**src/rtl/job_input_arbiter.sv**
```systemverilog
// job_input_arbiter: job-granular round-robin share of the hash_engine input, with an in-order tag FIFO of completed job owners (JOB_ARB_BEAT_CNT_EN adds per-job beat counts)
`ifndef HASH_ISSUE_WIDTH
`define HASH_ISSUE_WIDTH 8
`endif

module job_input_arbiter #(
    parameter int NUM_CH    = 4,
    parameter int CH_ID_W   = 2,
    parameter int DATA_W    = `HASH_ISSUE_WIDTH * 8,
    parameter int TAG_DEPTH = 8
`ifdef JOB_ARB_BEAT_CNT_EN
    , parameter int BEAT_CNT_W = 16
`endif
) (
    input  logic                       clk,
    input  logic                       rst,
    input  logic [NUM_CH-1:0]          ch_valid,
    output logic [NUM_CH-1:0]          ch_ready,
    input  logic [NUM_CH-1:0]          ch_delim,
    input  logic [NUM_CH*DATA_W-1:0]   ch_data,
    output logic                       e_valid,
    input  logic                       e_ready,
    output logic                       e_delim,
    output logic [DATA_W-1:0]          e_data,
    output logic                       tag_valid,
    input  logic                       tag_ready,
    output logic [CH_ID_W-1:0]         tag_id,
`ifdef JOB_ARB_BEAT_CNT_EN
    output logic [BEAT_CNT_W-1:0]      tag_beats,
`endif
    output logic                       busy,
    output logic [CH_ID_W-1:0]         cur_ch,
    output logic [$clog2(TAG_DEPTH):0] tag_count
);
    localparam int PTR_W = $clog2(TAG_DEPTH);
    localparam int CNT_W = PTR_W + 1;

    typedef enum logic {IDLE, BUSY} state_t;

    state_t             state_q;
    logic [CH_ID_W-1:0] cur_ch_q, rr_q, win, idx;
    logic [PTR_W-1:0]   wr_q, rd_q;
    logic [CNT_W-1:0]   cnt_q;
    logic [CH_ID_W-1:0] id_mem [TAG_DEPTH];
    logic               grant, accept, push, pop;

    // Round-robin pick: scanning offsets high to low leaves the nearest requester at or above rr_q
    always_comb begin
        win = cur_ch_q;
        idx = '0;
        for (int k = NUM_CH - 1; k >= 0; k--) begin
            idx = CH_ID_W'((int'(rr_q) + k) % NUM_CH);
            if (ch_valid[idx]) win = idx;
        end
    end

    // Zero-latency pass-through of the granted channel; a grant needs a free tag slot for its job
    always_comb begin
        busy      = state_q == BUSY;
        e_valid   = busy & ch_valid[cur_ch_q];
        e_delim   = busy & ch_delim[cur_ch_q];
        e_data    = busy ? DATA_W'(ch_data >> (int'(cur_ch_q) * DATA_W)) : '0;
        ch_ready  = busy ? NUM_CH'(e_ready) << cur_ch_q : '0;
        accept    = e_valid & e_ready;
        push      = accept & e_delim;
        tag_valid = cnt_q != '0;
        pop       = tag_valid & tag_ready;
        grant     = !busy && |ch_valid && cnt_q < CNT_W'(TAG_DEPTH);
    end

    // Job-level FSM: the grant is held until the delim beat of the job is accepted
    always_ff @(posedge clk or posedge rst) begin
        if (rst) begin
            state_q  <= IDLE;
            cur_ch_q <= '0;
            rr_q     <= '0;
        end else if (grant) begin
            state_q  <= BUSY;
            cur_ch_q <= win;
            rr_q     <= (win == CH_ID_W'(NUM_CH - 1)) ? '0 : win + 1'b1;
        end else if (push) begin
            state_q  <= IDLE;
        end
    end

    // Tag FIFO pointers and occupancy; a same-cycle push and pop leaves the count unchanged
    always_ff @(posedge clk or posedge rst) begin
        if (rst) begin
            wr_q  <= '0;
            rd_q  <= '0;
            cnt_q <= '0;
        end else begin
            if (push) wr_q <= wr_q + 1'b1;
            if (pop) rd_q <= rd_q + 1'b1;
            cnt_q <= cnt_q + CNT_W'(push) - CNT_W'(pop);
        end
    end

    // Tag storage needs no reset: an entry is only read after it has been written
    always_ff @(posedge clk) begin
        if (push) id_mem[wr_q] <= cur_ch_q;
    end

    assign tag_id    = id_mem[rd_q];
    assign tag_count = cnt_q;
    assign cur_ch    = cur_ch_q;

`ifdef JOB_ARB_BEAT_CNT_EN
    logic [BEAT_CNT_W-1:0] beat_q, beat_inc;
    logic [BEAT_CNT_W-1:0] beat_mem [TAG_DEPTH];

    assign beat_inc = (&beat_q) ? beat_q : beat_q + 1'b1;

    // Saturating count of accepted beats in the current job, restarted at each grant
    always_ff @(posedge clk or posedge rst) begin
        if (rst) beat_q <= '0;
        else if (grant) beat_q <= '0;
        else if (accept) beat_q <= beat_inc;
    end

    // The pushed count includes the delim beat being accepted in the push cycle
    always_ff @(posedge clk) begin
        if (push) beat_mem[wr_q] <= beat_inc;
    end

    assign tag_beats = beat_mem[rd_q];
`endif
endmodule

```
**config.mk**
```make
export PLATFORM = asap7
export DESIGN_NAME = job_input_arbiter
export DESIGN_NICKNAME = d
export VERILOG_FILES = /design/src/rtl/job_input_arbiter.sv
export SDC_FILE = /design/constraint.sdc
export NUM_CORES = 1
export LEC_CHECK = 0
export ABC_AREA = 1
export BUFFER_PORTS_ARGS = -buffer_cell BUFx2_ASAP7_75t_R
export CAP_MARGIN = 10
export CORE_UTILIZATION = 48
export CORNER = BC
export DETAILED_ROUTE_END_ITERATION = 7
export PLACE_DENSITY_LB_ADDON = 0.15
export SETUP_SLACK_MARGIN = 15.0
export SLEW_MARGIN = 20
export SYNTH_ARGS = -nofsm -noshare
export SYNTH_HDL_FRONTEND = slang
export SYNTH_SLANG_ARGS = --single-unit
```
**constraint.sdc**
```tcl
# times in ps, capacitances in fF
create_clock -name clk -period 494 [get_ports clk]
set_input_delay 24.7 -clock clk [delete_from_list [all_inputs] [get_ports clk]]
set_output_delay 24.7 -clock clk [all_outputs]
set_load 5 [all_outputs]
```
# --- Word-level counts from Yosys, hierarchy flattened ---
# Memory sizes are Yosys's and may differ from the RTL's.
# Cells that the tools add are included.
op_classes:
  n_mux: 23
  n_lt_le_gt_ge: 6
  reduce_logical: 6
  multipliers: 0
  shifts: 2
  bitwise_logic: 5
  n_eq_ne: 1
  n_div: 0
  n_addsub: 8
op_table:
  columns: ["cell", "count"]
  rows:
  - ["256-bit by 8-bit >> shifter with 64-bit output", 1]
  - ["64-bit 2-to-1 mux", 1]
  - ["2-bit by 3-bit < comparator with 1-bit output, second input constant", 5]
  - ["1-bit binary-select mux with 2-bit select", 6]
  - ["1-bit 2-to-1 mux", 10]
  - ["2-bit 2-to-1 mux", 5]
  - ["3-bit by 1-bit adder with 3-bit output, second input constant", 2]
  - ["1-bit bitwise AND", 5]
  - ["2-bit by 1-bit adder with 2-bit output, second input constant", 2]
  - ["2-bit adder, second input constant", 2]
  - ["4-bit by 1-bit adder with 4-bit output", 1]
  - ["4-bit < comparator, second input constant", 1]
  - ["4-bit 2-to-1 mux", 1]
  - ["4-bit nonzero test", 1]
  - ["4-bit OR reduction", 1]
  - ["1-bit by 2-bit << shifter with 4-bit output", 1]
  - ["4-bit by 1-bit subtractor with 4-bit output", 1]
  - ["2-bit equality test, second input constant", 1]
  - ["1-bit logical AND", 2]
  - ["2-bit nonzero test", 1]
  - ["1-bit zero test", 1]
totals:
  latch_bits: 0
  rom_bits: 0
  mem_bits_rw: 16
  regBits: 15
  memories: 1
mem_list:
  columns: ["name", "depth", "word_bits", "rd", "rd_clocked_by_memory_dff", "write_ports", "line_no", "rtl"]
  rows:
  - ["id_mem", 8, 2, 1, 0, 1, "44", "logic [CH_ID_W-1:0] id_mem [TAG_DEPTH];"]

# --- Logic depth before layout (Yosys ltp) ---
# Gate-level depths: netlist of run 1.
depth:
  ltp_word: 9
  depth_mapped: 12

# --- Least setup slack after synthesis of run 1 ---
# OpenSTA, ideal clock, no wires.
synth_timing:
  path_type: "reg-to-reg"
  start: "reg cur_ch_q[0], in the netlist cur_ch[0]"
  end: "reg cnt_q[2], in the netlist tag_count[2]"
  synth_period_minus_slack_ps: 227.2
  path_buffers: 1
  path_stages_with_launch: 9
  setup_time_ps: 14.7
  arrival_ps: 212.5
  slack_ps: 266.8
  cell_sequence: "DFFASRHQNx1 BUFx6f NAND2x2 NAND3x2 NAND2x2 AOI21x1 OAI21x1 FAx1 XNOR2x2"
synth_between:
  elab_chain_cells: 7
synth_rtl:
  columns: ["element", "line_no", "rtl"]
  rows:
  - ["start, declared", "41", "logic [CH_ID_W-1:0] cur_ch_q, rr_q, win, idx;"]
  - ["start signal, assigned", "79", "cur_ch_q <= win;"]
  - ["1-bit binary-select mux with 2-bit select", "60", "e_valid = busy & ch_valid[cur_ch_q];"]
  - ["1-bit 2-to-1 mux (not written as such)", "60", null]
  - ["1-bit bitwise AND", "60", null]
  - ["named net e_valid", "21", "output logic e_valid,"]
  - ["1-bit bitwise AND", "64", "accept = e_valid & e_ready;"]
  - ["1-bit bitwise AND", "65", "push = accept & e_delim;"]
  - ["4-bit by 1-bit adder with 4-bit output", "95", "cnt_q <= cnt_q + CNT_W'(push) - CNT_W'(pop);"]
  - ["4-bit by 1-bit subtractor with 4-bit output", "95", null]
  - ["end signal, assigned", "95", null]
  - ["end, declared", "43", "logic [CNT_W-1:0] cnt_q;"]
# The timed path passes the listed nets, and every way through them passes these cells. The select of a mux whose other input is x is not followed.
# A chain may end at the register's enable or synchronous reset.

# --- Worst setup path after layout of run 1 ---
layout_timing:
  start: "reg cur_ch_q[1], in the netlist cur_ch[1]"
  end: "out e_data[19]"
layout_between:
  elab_chain_cells: 2
layout_rtl:
  columns: ["element", "line_no", "rtl"]
  rows:
  - ["256-bit by 8-bit >> shifter with 64-bit output", "62", "e_data = busy ? DATA_W'(ch_data >> (int'(cur_ch_q) * DATA_W)) : '0;"]
  - ["64-bit 2-to-1 mux", "62", null]
  - ["end, declared", "24", "output logic [DATA_W-1:0] e_data,"]
# No other way between the ends.

==> results of run 1 <==
==> power groups by stage <==
stage / registers, mW / clock network, mW / logic [mW]
floorplan: 0.217 / 0 / 1.21
global route: 0.241 / 0.0854 / 1.54
detailed placement: 0.240 / 0 / 1.48
CTS: 0.238 / 0.0830 / 1.48
finish: 0.238 / 0.0828 / 1.49
global placement: 0.239 / 0 / 1.46
==> cells in the final DEF (no fill, tap or decap), types with 5 or more instances in the layout <==
master         n
BUFx2        347
OR2x2        194
OA21x2        66
AO32x1        64
NAND2x1       50
INVx1         27
AO21x1        26
OAI21x1       25
AOI21x1       16
DFFHQNx1      16
DFFASRHQNx1   15
TIEHIx1       15
NOR2x1        14
AND3x1        12
AND2x2        10
XOR2x2         7
NAND2x2        6
BUFx4          5
==> registers in the layout, summed over array words and instances, names as in the netlist <==
| register | flops |
|---|---|
| busy | 1 |
| rd_q | 3 |
| rr_q | 2 |
| wr_q | 3 |
| tag_count | 4 |
| id_mem | 16 |
| cur_ch | 2 |
==> per-stage QoR <==
stage	std cells	util	setup WS, ps	hold slack (ps)
2_1_floorplan	627	-	267	30.2
3_3_place_gp	1012	0.685	213	34.3
3_5_place_dp	1012	0.685	205	34.5
4_1_cts	1020	0.692	180	2.87
5_1_grt	1020	0.692	158	3.07
6_report	1020	0.692	163	2.80
==> cell families after synthesis <==
kind of cell,Yosys count,synth area share
AO/OA/AOI/OAI,197,0.325
XOR/XNOR,8,0.0196
adder cells (fa/ha/maj),1,0.00312
buffers and inverters,80,0.0825
flip-flops,31,0.158
other,1,0.000669
AND/OR/NAND/NOR,295,0.411
==> worst register-to-register path, stage delays in order, from the launching register on <==
cell and delay [ps]:
DFFASRHQNx1 53, BUFx6f 41, OAI21x1 64, NOR2x1 18, INVx1 11, AOI21x1 18
AOI21x1 24, OAI21x1 19, FAx1 24, XNOR2x2 25
==> how the worst min path moves through the flow <==
stage	start	endpoint	depth (start not counted)
2_1_floorplan	rst	busy	1
3_3_place_gp	id_mem[0][1]	id_mem[0][1]	1
3_5_place_dp	id_mem[6][1]	id_mem[6][1]	1
4_1_cts	rst	rd_q[0]	2
5_1_grt	rst	rd_q[0]	2
6_report	rst	rd_q[0]	2
==> layout make-up <==
cell class | count | area, um^2 | share of cell area
Multi-Input combinational cell | 501 | 49.6 | 0.544
Sequential cell | 31 | 10.4 | 0.114
Tap cell | 84 | 2.45 | 0.0269
Inverter | 30 | 1.40 | 0.0154
Tie cell | 15 | 0.656 | 0.00720
Timing Repair Buffer | 351 | 25.7 | 0.282
Clock inverter | 1 | 0.0729 | 0.000800
Clock buffer | 7 | 0.919 | 0.0101
==> routing by layer <==
metal / part of all wire / vias to the layer above
M7: 0 / -
M4: 0.17 / 223
M6: 0 / 0
M3: 0.45 / 673
M1: - / 2728
M5: 0.086 / 0
M2: 0.30 / 3630
==> out/qor.txt, run 1 <==
Global route hottest layer: M2
Crit path largest cell delay: 69 ps
VDD IR max: 5.71 mV
Total gr overflow: 0
Die area: 187 um^2
Hpwl dp: 1880 um
Routed vias/inst: 7.11
Bufs and invs on worst path: 2
Core footprint: 132 um^2
Register bit total from synthesis: 31
CP Depth: 5
Chip height: 13.7 um
Worst Max-Slew Pin Slew: 190 ps
M2 wire length: 697 um
Synth top cells by count: 194 x OR2x2, 66 x OA21x2, 64 x AO32x1
Largest net degree at the start of global routing: 140
Setup repair bufs after CTS: 0
Unique masters post-synth: 30
Post-synth ARST share: 0.484
Syn avg cell area: 0.107 um^2
Hold Path Class: primary input to async pin
FMAX: 3020 MHz
Grt M2 use: 0.286
Drc violations: 0
R2r endpoint: tag_count[2]
Design area: 91.2 um^2
Slew headroom: 0.406
Startpoint types: flip-flop
Clk Latency, worst-skew pair: 41 ps
Critical-path top delay cell: DFFASRHQNx1
Power density over cell area: 19900 nW/um^2
CTS resizes: 0
Setup violators final: 0
Internal power: 0.897 mW
Top cell type's share of synthesized area: 0.260
Starting density of the core: 0.497
Chip Width: 13.7 um
Post-route clock period utilization: 0.670
Setup tns final: 0 ps
Crit Path Max Fanout: 66
Critical R2R Launch: cur_ch[0]
CTS Buffer Depth: 2
Routed wl M4: 391 um
Drt pass-1 iters: 4
First DRT Iteration DRCs: 193
Sequential share of the synthesized area: 0.158
CTS sink cnt: 31
# fillers: 716
Crit-path leading delay family: flip-flops
Switching part of the total power: 0.505
Layout Nets: 1204
I/O Buffers: 347
Net switching power figure: 0.915 mW
GPL Wtd Cong: 0.656
Clock Root Buffer: BUFx4
Crit path from: cur_ch[1]
H-tree levels: 2
Crit end category: output port
Critical path capture point: e_data[19]
Total number of vias: 7254
Flop pwr share: 0.131
Final hold violations: 0
Share of layout cells above drive strength 1: 0.693
Required @ worst endpoint: 469 ps
Lkg Pwr: 63.0 nW
CTS tree: done
Synth Flop Type: DFFHQNx1
Cell Rows: 42
Setup slack, reg-to-reg: 183 ps
Arrival @ worst endpoint: 306 ps
Overall Power: 1.81 mW
FF-to-FF path depth: 9
YS warnings: 1
Min Tclk post-route: 331 ps
Synth area leader: OR2x2
Unrepaired setup endpoints after global routing: no
Inserted Clock Buffers: 5
Area grow syn2layout: 39.4%
GRT M3 Usage: 0.285
GR Util All Layers: 0.142
Wirelength per Cell: 2.29 um
CP cell instances: NOR2x1 -> BUFx3 -> OA21x2 -> AO32x1 -> BUFx2
Routed Antenna Nets: 0
Critical path class: flip-flop to output port
Max Cap Violations: 0
Share of power burned in the clock network: 0.046
Antenna cell count: 0
M3 routed WL: 1050 um
Placed cell areas: 90.2 um^2
Clock skew: 2.40 ps
Status: complete, no violations
Vias in the first global route: 6726
Hold buffer count at CTS: 0
Clock slew at reported path FFs: 16 ps
Total detailed-routing wirelength: 2340 um
Gate power share: 0.823
Cell Area, Synth: 65.4 um^2
I/O pins: 348
Synth area leaders: OR2x2 26%, AO32x1 11%, OA21x2 10%, DFFASRHQNx1 8.7%, DFFHQNx1 7.1%
M4 Usage GRT: 0.0709
Slew Viols, Final: 0
Most common cell in the netlist: OR2x2
Synth Instances: 613
First-pass GRT wire length: 3400 um
Note: power is estimated with default switching activity, not from simulation.
==> run 2, diff against run 1 <==
- ABC_AREA: 1 -> 0
- CORE_UTILIZATION: 48 -> 46
- clock period: 494 -> 325 ps (I/O delays scaled with it)
==> run 2 against run 1 <==
The run now ends with setup timing unresolved. Clock power grew 47%. Non-clock buffer count grew 10. Sequential cell count is the same. Clock-buffer cell count grew 1. Synthesized cell count grew 9.8%. Clock skew grew 0.23 ps. Synthesized area grew 7.4%. First-iteration DRC count grew 19%. Critical path type unchanged.
==> out/qor.txt, run 2 <==
Status: complete, but fails checks
Failing checks: setup timing
Crit Path Max Fanout: 125
Final hold violations: 0
Core footprint: 150 um^2
Clk Latency, worst-skew pair: 40 ps
Final WS setup: -21.5 ps
Total gr overflow: 0
Routed wl M4: 421 um
Unique masters post-synth: 37
Max Cap Violations: 0
Largest register by flop count: id_mem
M3 routed WL: 925 um
Chip height: 14.4 um
Hold Path Class: primary input to async pin
Crit end category: output port
Startpoint types: flip-flop
Setup violators final: 24
Synth area leader: AND2x2
Slew Viols, Final: 0
Setup slack, reg-to-reg: 54 ps
Power density over cell area: 31900 nW/um^2
# fillers: 930
Most common cell after layout, fill and taps aside: BUFx2
First DRT Iteration DRCs: 229
Area grow syn2layout: 37.4%
Layout Nets: 1256
Synth area leaders: AND2x2 17%, AO21x1 17%, OA211x2 12%, OR2x2 8.2%, DFFASRHQNx1 8.1%
Wirelength per Cell: 2.18 um
Syn avg cell area: 0.104 um^2
Lkg Pwr: 63.6 nW
Design area: 96.5 um^2
Number of flip-flops in the largest register: 16
Setup tns final: -383 ps
Min Tclk post-route: 346 ps
GPL Wtd Cong: 0.602
CTS tree: done
Chip Width: 14.4 um
Top cell type's share of synthesized area: 0.174
VDD IR max: 9.84 mV
Die area: 206 um^2
Post-route clock period utilization: 1.07
Antenna cell count: 0
Inserted Clock Buffers: 5
Sequential share of the synthesized area: 0.147
Most common cell in the netlist: AND2x2
Largest net degree at the start of global routing: 126
Clock Root Buffer: BUFx4
First-pass GRT wire length: 3540 um
Critical path class: flip-flop to output port
YS warnings: 1
Post-synth ARST share: 0.484
Synth top cells by count: 140 x AND2x2, 133 x AO21x1, 75 x OA211x2
Required @ worst endpoint: 309 ps
CTS sink cnt: 31
Starting density of the core: 0.469
M2 wire length: 749 um
Synth Flop Type: DFFHQNx1
CP cell instances: BUFx6f -> AND2x4 -> AO21x1 -> OR2x2 -> OA211x2 -> BUFx2
Placed cell areas: 94.6 um^2
Critical R2R Launch: cur_ch[0]
FMAX: 2890 MHz
Total number of vias: 7278
Crit path largest cell delay: 51 ps
I/O Buffers: 347
Overall Power: 3.08 mW
Vias in the first global route: 7005
Routed vias/inst: 6.75
FF-to-FF path depth: 10
Share of layout cells above drive strength 1: 0.696
Clock slew at reported path FFs: 15 ps
Routed Antenna Nets: 0
Worst Max-Slew Pin Slew: 288 ps
Slew headroom: 0.101
Cell Rows: 45
Total detailed-routing wirelength: 2350 um
CTS Buffer Depth: 2
Most frequent cells in the layout: 349 x BUFx2, 133 x AO21x1, 128 x AND2x2
Critical-path top delay cell: AND2x4
Cell Area, Synth: 70.2 um^2
Drc violations: 0
Drt pass-1 iters: 5
GR Util All Layers: 0.134
H-tree levels: 2
Synth Instances: 673
Arrival @ worst endpoint: 330 ps
Register bit total from synthesis: 31
I/O pins: 348
Clock skew: 2.63 ps
Crit path from: cur_ch[0]
Hpwl dp: 1910 um
run 2: cell types whose count changed after synthesis, moves of 13 or more:
cell,delta
OAI21x1,-21
OA21x2,-49
AND2x2,+130
AO21x1,+107
OR3x1,+15
OA211x2,+75
AO32x1,-64
OR2x2,-128
BUFx2,+13
NAND2x1,-34
run 2: logic make-up (layout without fill, tap and decap cells):
family / after synthesis / count (layout) / share of synthesized area
fa+ha+maj: 1 / 1 / 0.00291
xor+xnor: 9 / 9 / 0.0206
buf+inv: 100 / 401 / 0.0957
other cells: 1 / 15 / 0.000623
simple gates: 281 / 281 / 0.359
flops: 31 / 31 / 0.147
compound gates: 250 / 250 / 0.374
run 2: layout make-up:
type | count | area, um^2 | share of cell area
well taps | 90 | 2.62 | 0.0272
inverters | 32 | 1.44 | 0.0150
clock buffers | 8 | 0.991 | 0.0103
tie cells | 15 | 0.656 | 0.00680
flip-flops and latches | 31 | 10.4 | 0.107
repair buffers | 361 | 26.6 | 0.276
multi-input cells | 541 | 53.8 | 0.558
run 2: stage by stage:
step	std cells	hold slack, ps	setup slack [ps]	utilization
6_report	1078	7.15	-21.5	0.645
5_1_grt	1078	9.15	-3.92	0.645
2_1_floorplan	687	21.8	59.7	-
3_5_place_dp	1067	37.0	56.6	0.632
3_3_place_gp	1067	36.8	58.9	0.632
4_1_cts	1078	7.74	48.6	0.640
run 2: critical path: cells and delay by family (launching register included):
kind | cells | cell delay [ps]
buffers and inverters | 2 | 46
AO/OA/AOI/OAI | 2 | 41
AND/OR/NAND/NOR | 2 | 67
flip-flops | 1 | 47
run 2: where the power goes:
part / switching [mW] / internal, mW / total [mW]
clock network: 0.0474 / 0.0749 / 0.122
registers: 0.0958 / 0.259 / 0.354
logic: 1.28 / 1.32 / 2.60
run 2: per-layer routing:
layer	vias up	GRT usage	part of all wire
M1	2964	-	-
M2	3580	0.252	0.32
M3	538	0.222	0.39
M4	196	0.111	0.18
M5	0	0.0877	0.11
M6	0	0	0
M7	-	0	0
run 2: timing repair:
| item | 4_1_cts | 5_1_grt |
|---|---|---|
| setup buffers | 2 | 0 |
| gates resized for setup | 0 | 12 |
| pin swaps | 0 | 7 |
| endpoints found under the hold margin | 15 | 0 |
| endpoints found under the setup margin | 30 | 37 |
| hold buffers | 1 | 0 |
run 2: path summary, 6_finish.rpt:
path | to
max reg2reg | tag_count[2]
min reg2reg | id_mem[4][1]
max | e_data[14]
min in group clk | rd_q[0]
min | busy
max in group asynchronous | tag_count[1]
==> run 3, diff against run 2 <==
--- a/config.mk
+++ b/config.mk
@@ -9,5 +9,5 @@
 export BUFFER_PORTS_ARGS = -buffer_cell BUFx2_ASAP7_75t_R
 export CAP_MARGIN = 10
-export CORE_UTILIZATION = 46
+export CORE_UTILIZATION = 42
 export CORNER = BC
 export DETAILED_ROUTE_END_ITERATION = 7
==> constraint.sdc (replaced) <==
# times in ps, capacitances in fF
create_clock -name clk -period 307 [get_ports clk]
set_input_delay 15.35 -clock clk [delete_from_list [all_inputs] [get_ports clk]]
set_output_delay 15.35 -clock clk [all_outputs]
set_load 2 [all_outputs]
==> run 3 against run 2 <==
The flow now finishes without violations. Critical endpoint is now e_data[7]. Clock power up 9%. Combinational power down 7%. Final area up 0.47%. Utilization down 5.1 points. Sequential cell count unchanged. Critical path depth unchanged. Global-route usage down 0.87 points. Sequential share of layout area down 0.050 points.
==> out/qor.txt, run 3 (synthesis gave the netlist of run 2 again) <==
Design area: 96.9 um^2
Share of layout cells above drive strength 1: 0.697
Routed vias/inst: 6.89
Starting density of the core: 0.431
GPL Wtd Cong: 0.625
Post-route clock period utilization: 0.997
Most common cell after layout, fill and taps aside: BUFx2
Drc violations: 0
Drt pass-1 iters: 5
Critical R2R Launch: cur_ch[0]
Critical path capture point: e_data[7]
Worst Max-Slew Pin Slew: 168 ps
Core footprint: 163 um^2
I/O pins: 348
Antenna cell count: 0
Critical path class: flip-flop to output port
Clock Root Buffer: BUFx4
Crit end category: output port
Crit path from: cur_ch[0]
CTS Buffer Depth: 2
Routed wl M4: 439 um
Setup violators final: 0
Chip Width: 14.9 um
VDD IR max: 8.28 mV
Slew headroom: 0.476
Clock slew at reported path FFs: 15 ps
Startpoint types: flip-flop
First DRT Iteration DRCs: 204
Routed Antenna Nets: 0
Vias in the first global route: 6790
Lkg Pwr: 64.0 nW
Total detailed-routing wirelength: 2430 um
Placed cell areas: 94.8 um^2
M2 wire length: 754 um
Arrival @ worst endpoint: 291 ps
FF-to-FF path depth: 10
Inserted Clock Buffers: 5
Total number of vias: 7470
Most frequent cells in the layout: 348 x BUFx2, 133 x AO21x1, 127 x AND2x2
M3 routed WL: 979 um
H-tree levels: 2
R2r endpoint: tag_count[2]
Status: complete, no violations
Wirelength per Cell: 2.24 um
Largest net degree at the start of global routing: 110
Slew Viols, Final: 0
CTS tree: done
Hold Path Class: primary input to async pin
I/O Buffers: 347
Layout Nets: 1258
Number of flip-flops in the largest register: 16
Clk Latency, worst-skew pair: 40 ps
GR Util All Layers: 0.126
Final hold violations: 0
First-pass GRT wire length: 3610 um
Power density over cell area: 30200 nW/um^2
Total gr overflow: 0
Min Tclk post-route: 306 ps
Setup slack, reg-to-reg: 32 ps
Required @ worst endpoint: 292 ps
CTS sink cnt: 31
Max Cap Violations: 0
Cell Rows: 47
Largest register by flop count: id_mem
Hpwl dp: 1950 um
FMAX: 3270 MHz
Area grow syn2layout: 38.1%
Crit Path Max Fanout: 109
Chip height: 14.9 um
Clock skew: 1.91 ps
Die area: 223 um^2
Unrepaired setup endpoints after global routing: yes
Hold Worst Slack: 6.01 ps
## run 3: cell count changes in the layout (fill, tap and decap cells not counted)
cell	delta
BUFx2	-1
BUFx12	+1
BUFx3	+1
AND2x2	-1
INVx3	+1
BUFx4	+1
AND2x4	+1
BUFx6f	-1
## run 3: how the worst min path moves through the flow
stage,start,end,slack [ps],depth (start not counted)
5_1_grt,rst,tag_count[1],9,3
3_3_place_gp,id_mem[4][1],id_mem[4][1],37,1
2_1_floorplan,rst,busy,21,1
4_1_cts,rst,tag_count[1],8,3
3_5_place_dp,id_mem[4][1],id_mem[4][1],37,1
6_report,rst,tag_count[1],6,3
## run 3: worst max-delay path, stage by stage, from the launching register on
cell	delay (ps)
DFFASRHQNx1	54
BUFx12	32
AND2x4	40
AO21x1	16
OR2x2	16
OA211x2	24
BUFx2	17
## run 3: area by class of cell
cell class | instances | area [um^2]
clock buffer | 7 | 0.919
timing repair buffer | 363 | 26.9
tap | 94 | 2.74
clock inverter | 1 | 0.0729
fill | 970 | 66.1
sequential | 31 | 10.4
multi-input combinational | 541 | 53.9
inverter | 32 | 1.44
tie | 15 | 0.656
## run 3: per-layer routing
metal | GRT usage | share of wire
M2 | 0.236 | 0.31
M3 | 0.209 | 0.40
M4 | 0.105 | 0.18
M5 | 0.0796 | 0.10
M6 | 0 | 0
M7 | 0 | 0
## run 3: repair_timing
action,CTS,global route
cloned,0,0
resized for setup,1,16
endpoints found under the hold margin,15,0
pin swaps,0,13
setup buffers,2,1
setup endpoints to repair,64,38
hold buffers,1,0
## run 3: where the power goes
part / switching [mW] / internal (mW) / total, mW / leakage (nW)
Combinational: 1.05 / 1.37 / 2.42 / 59.0
Clock: 0.0556 / 0.0770 / 0.133 / 0.810
Sequential: 0.103 / 0.274 / 0.377 / 4.16
Total: 1.21 / 1.72 / 2.93 / 64.0
## run 3: metrics by stage
step | total power, mW | util | setup slack, ps | TNS (ps) | cells
after floorplan | 2.29 | - | 56.8 | 0 | 687
after global placement | 2.75 | 0.581 | 43.8 | 0 | 1072
after detailed placement | 2.76 | 0.581 | 42.1 | 0 | 1072
after CTS | 2.90 | 0.589 | 24.9 | 0 | 1083
after global routing | 3.04 | 0.594 | -5.39 | -35.7 | 1084
final | 2.93 | 0.594 | 0.918 | 0 | 1084
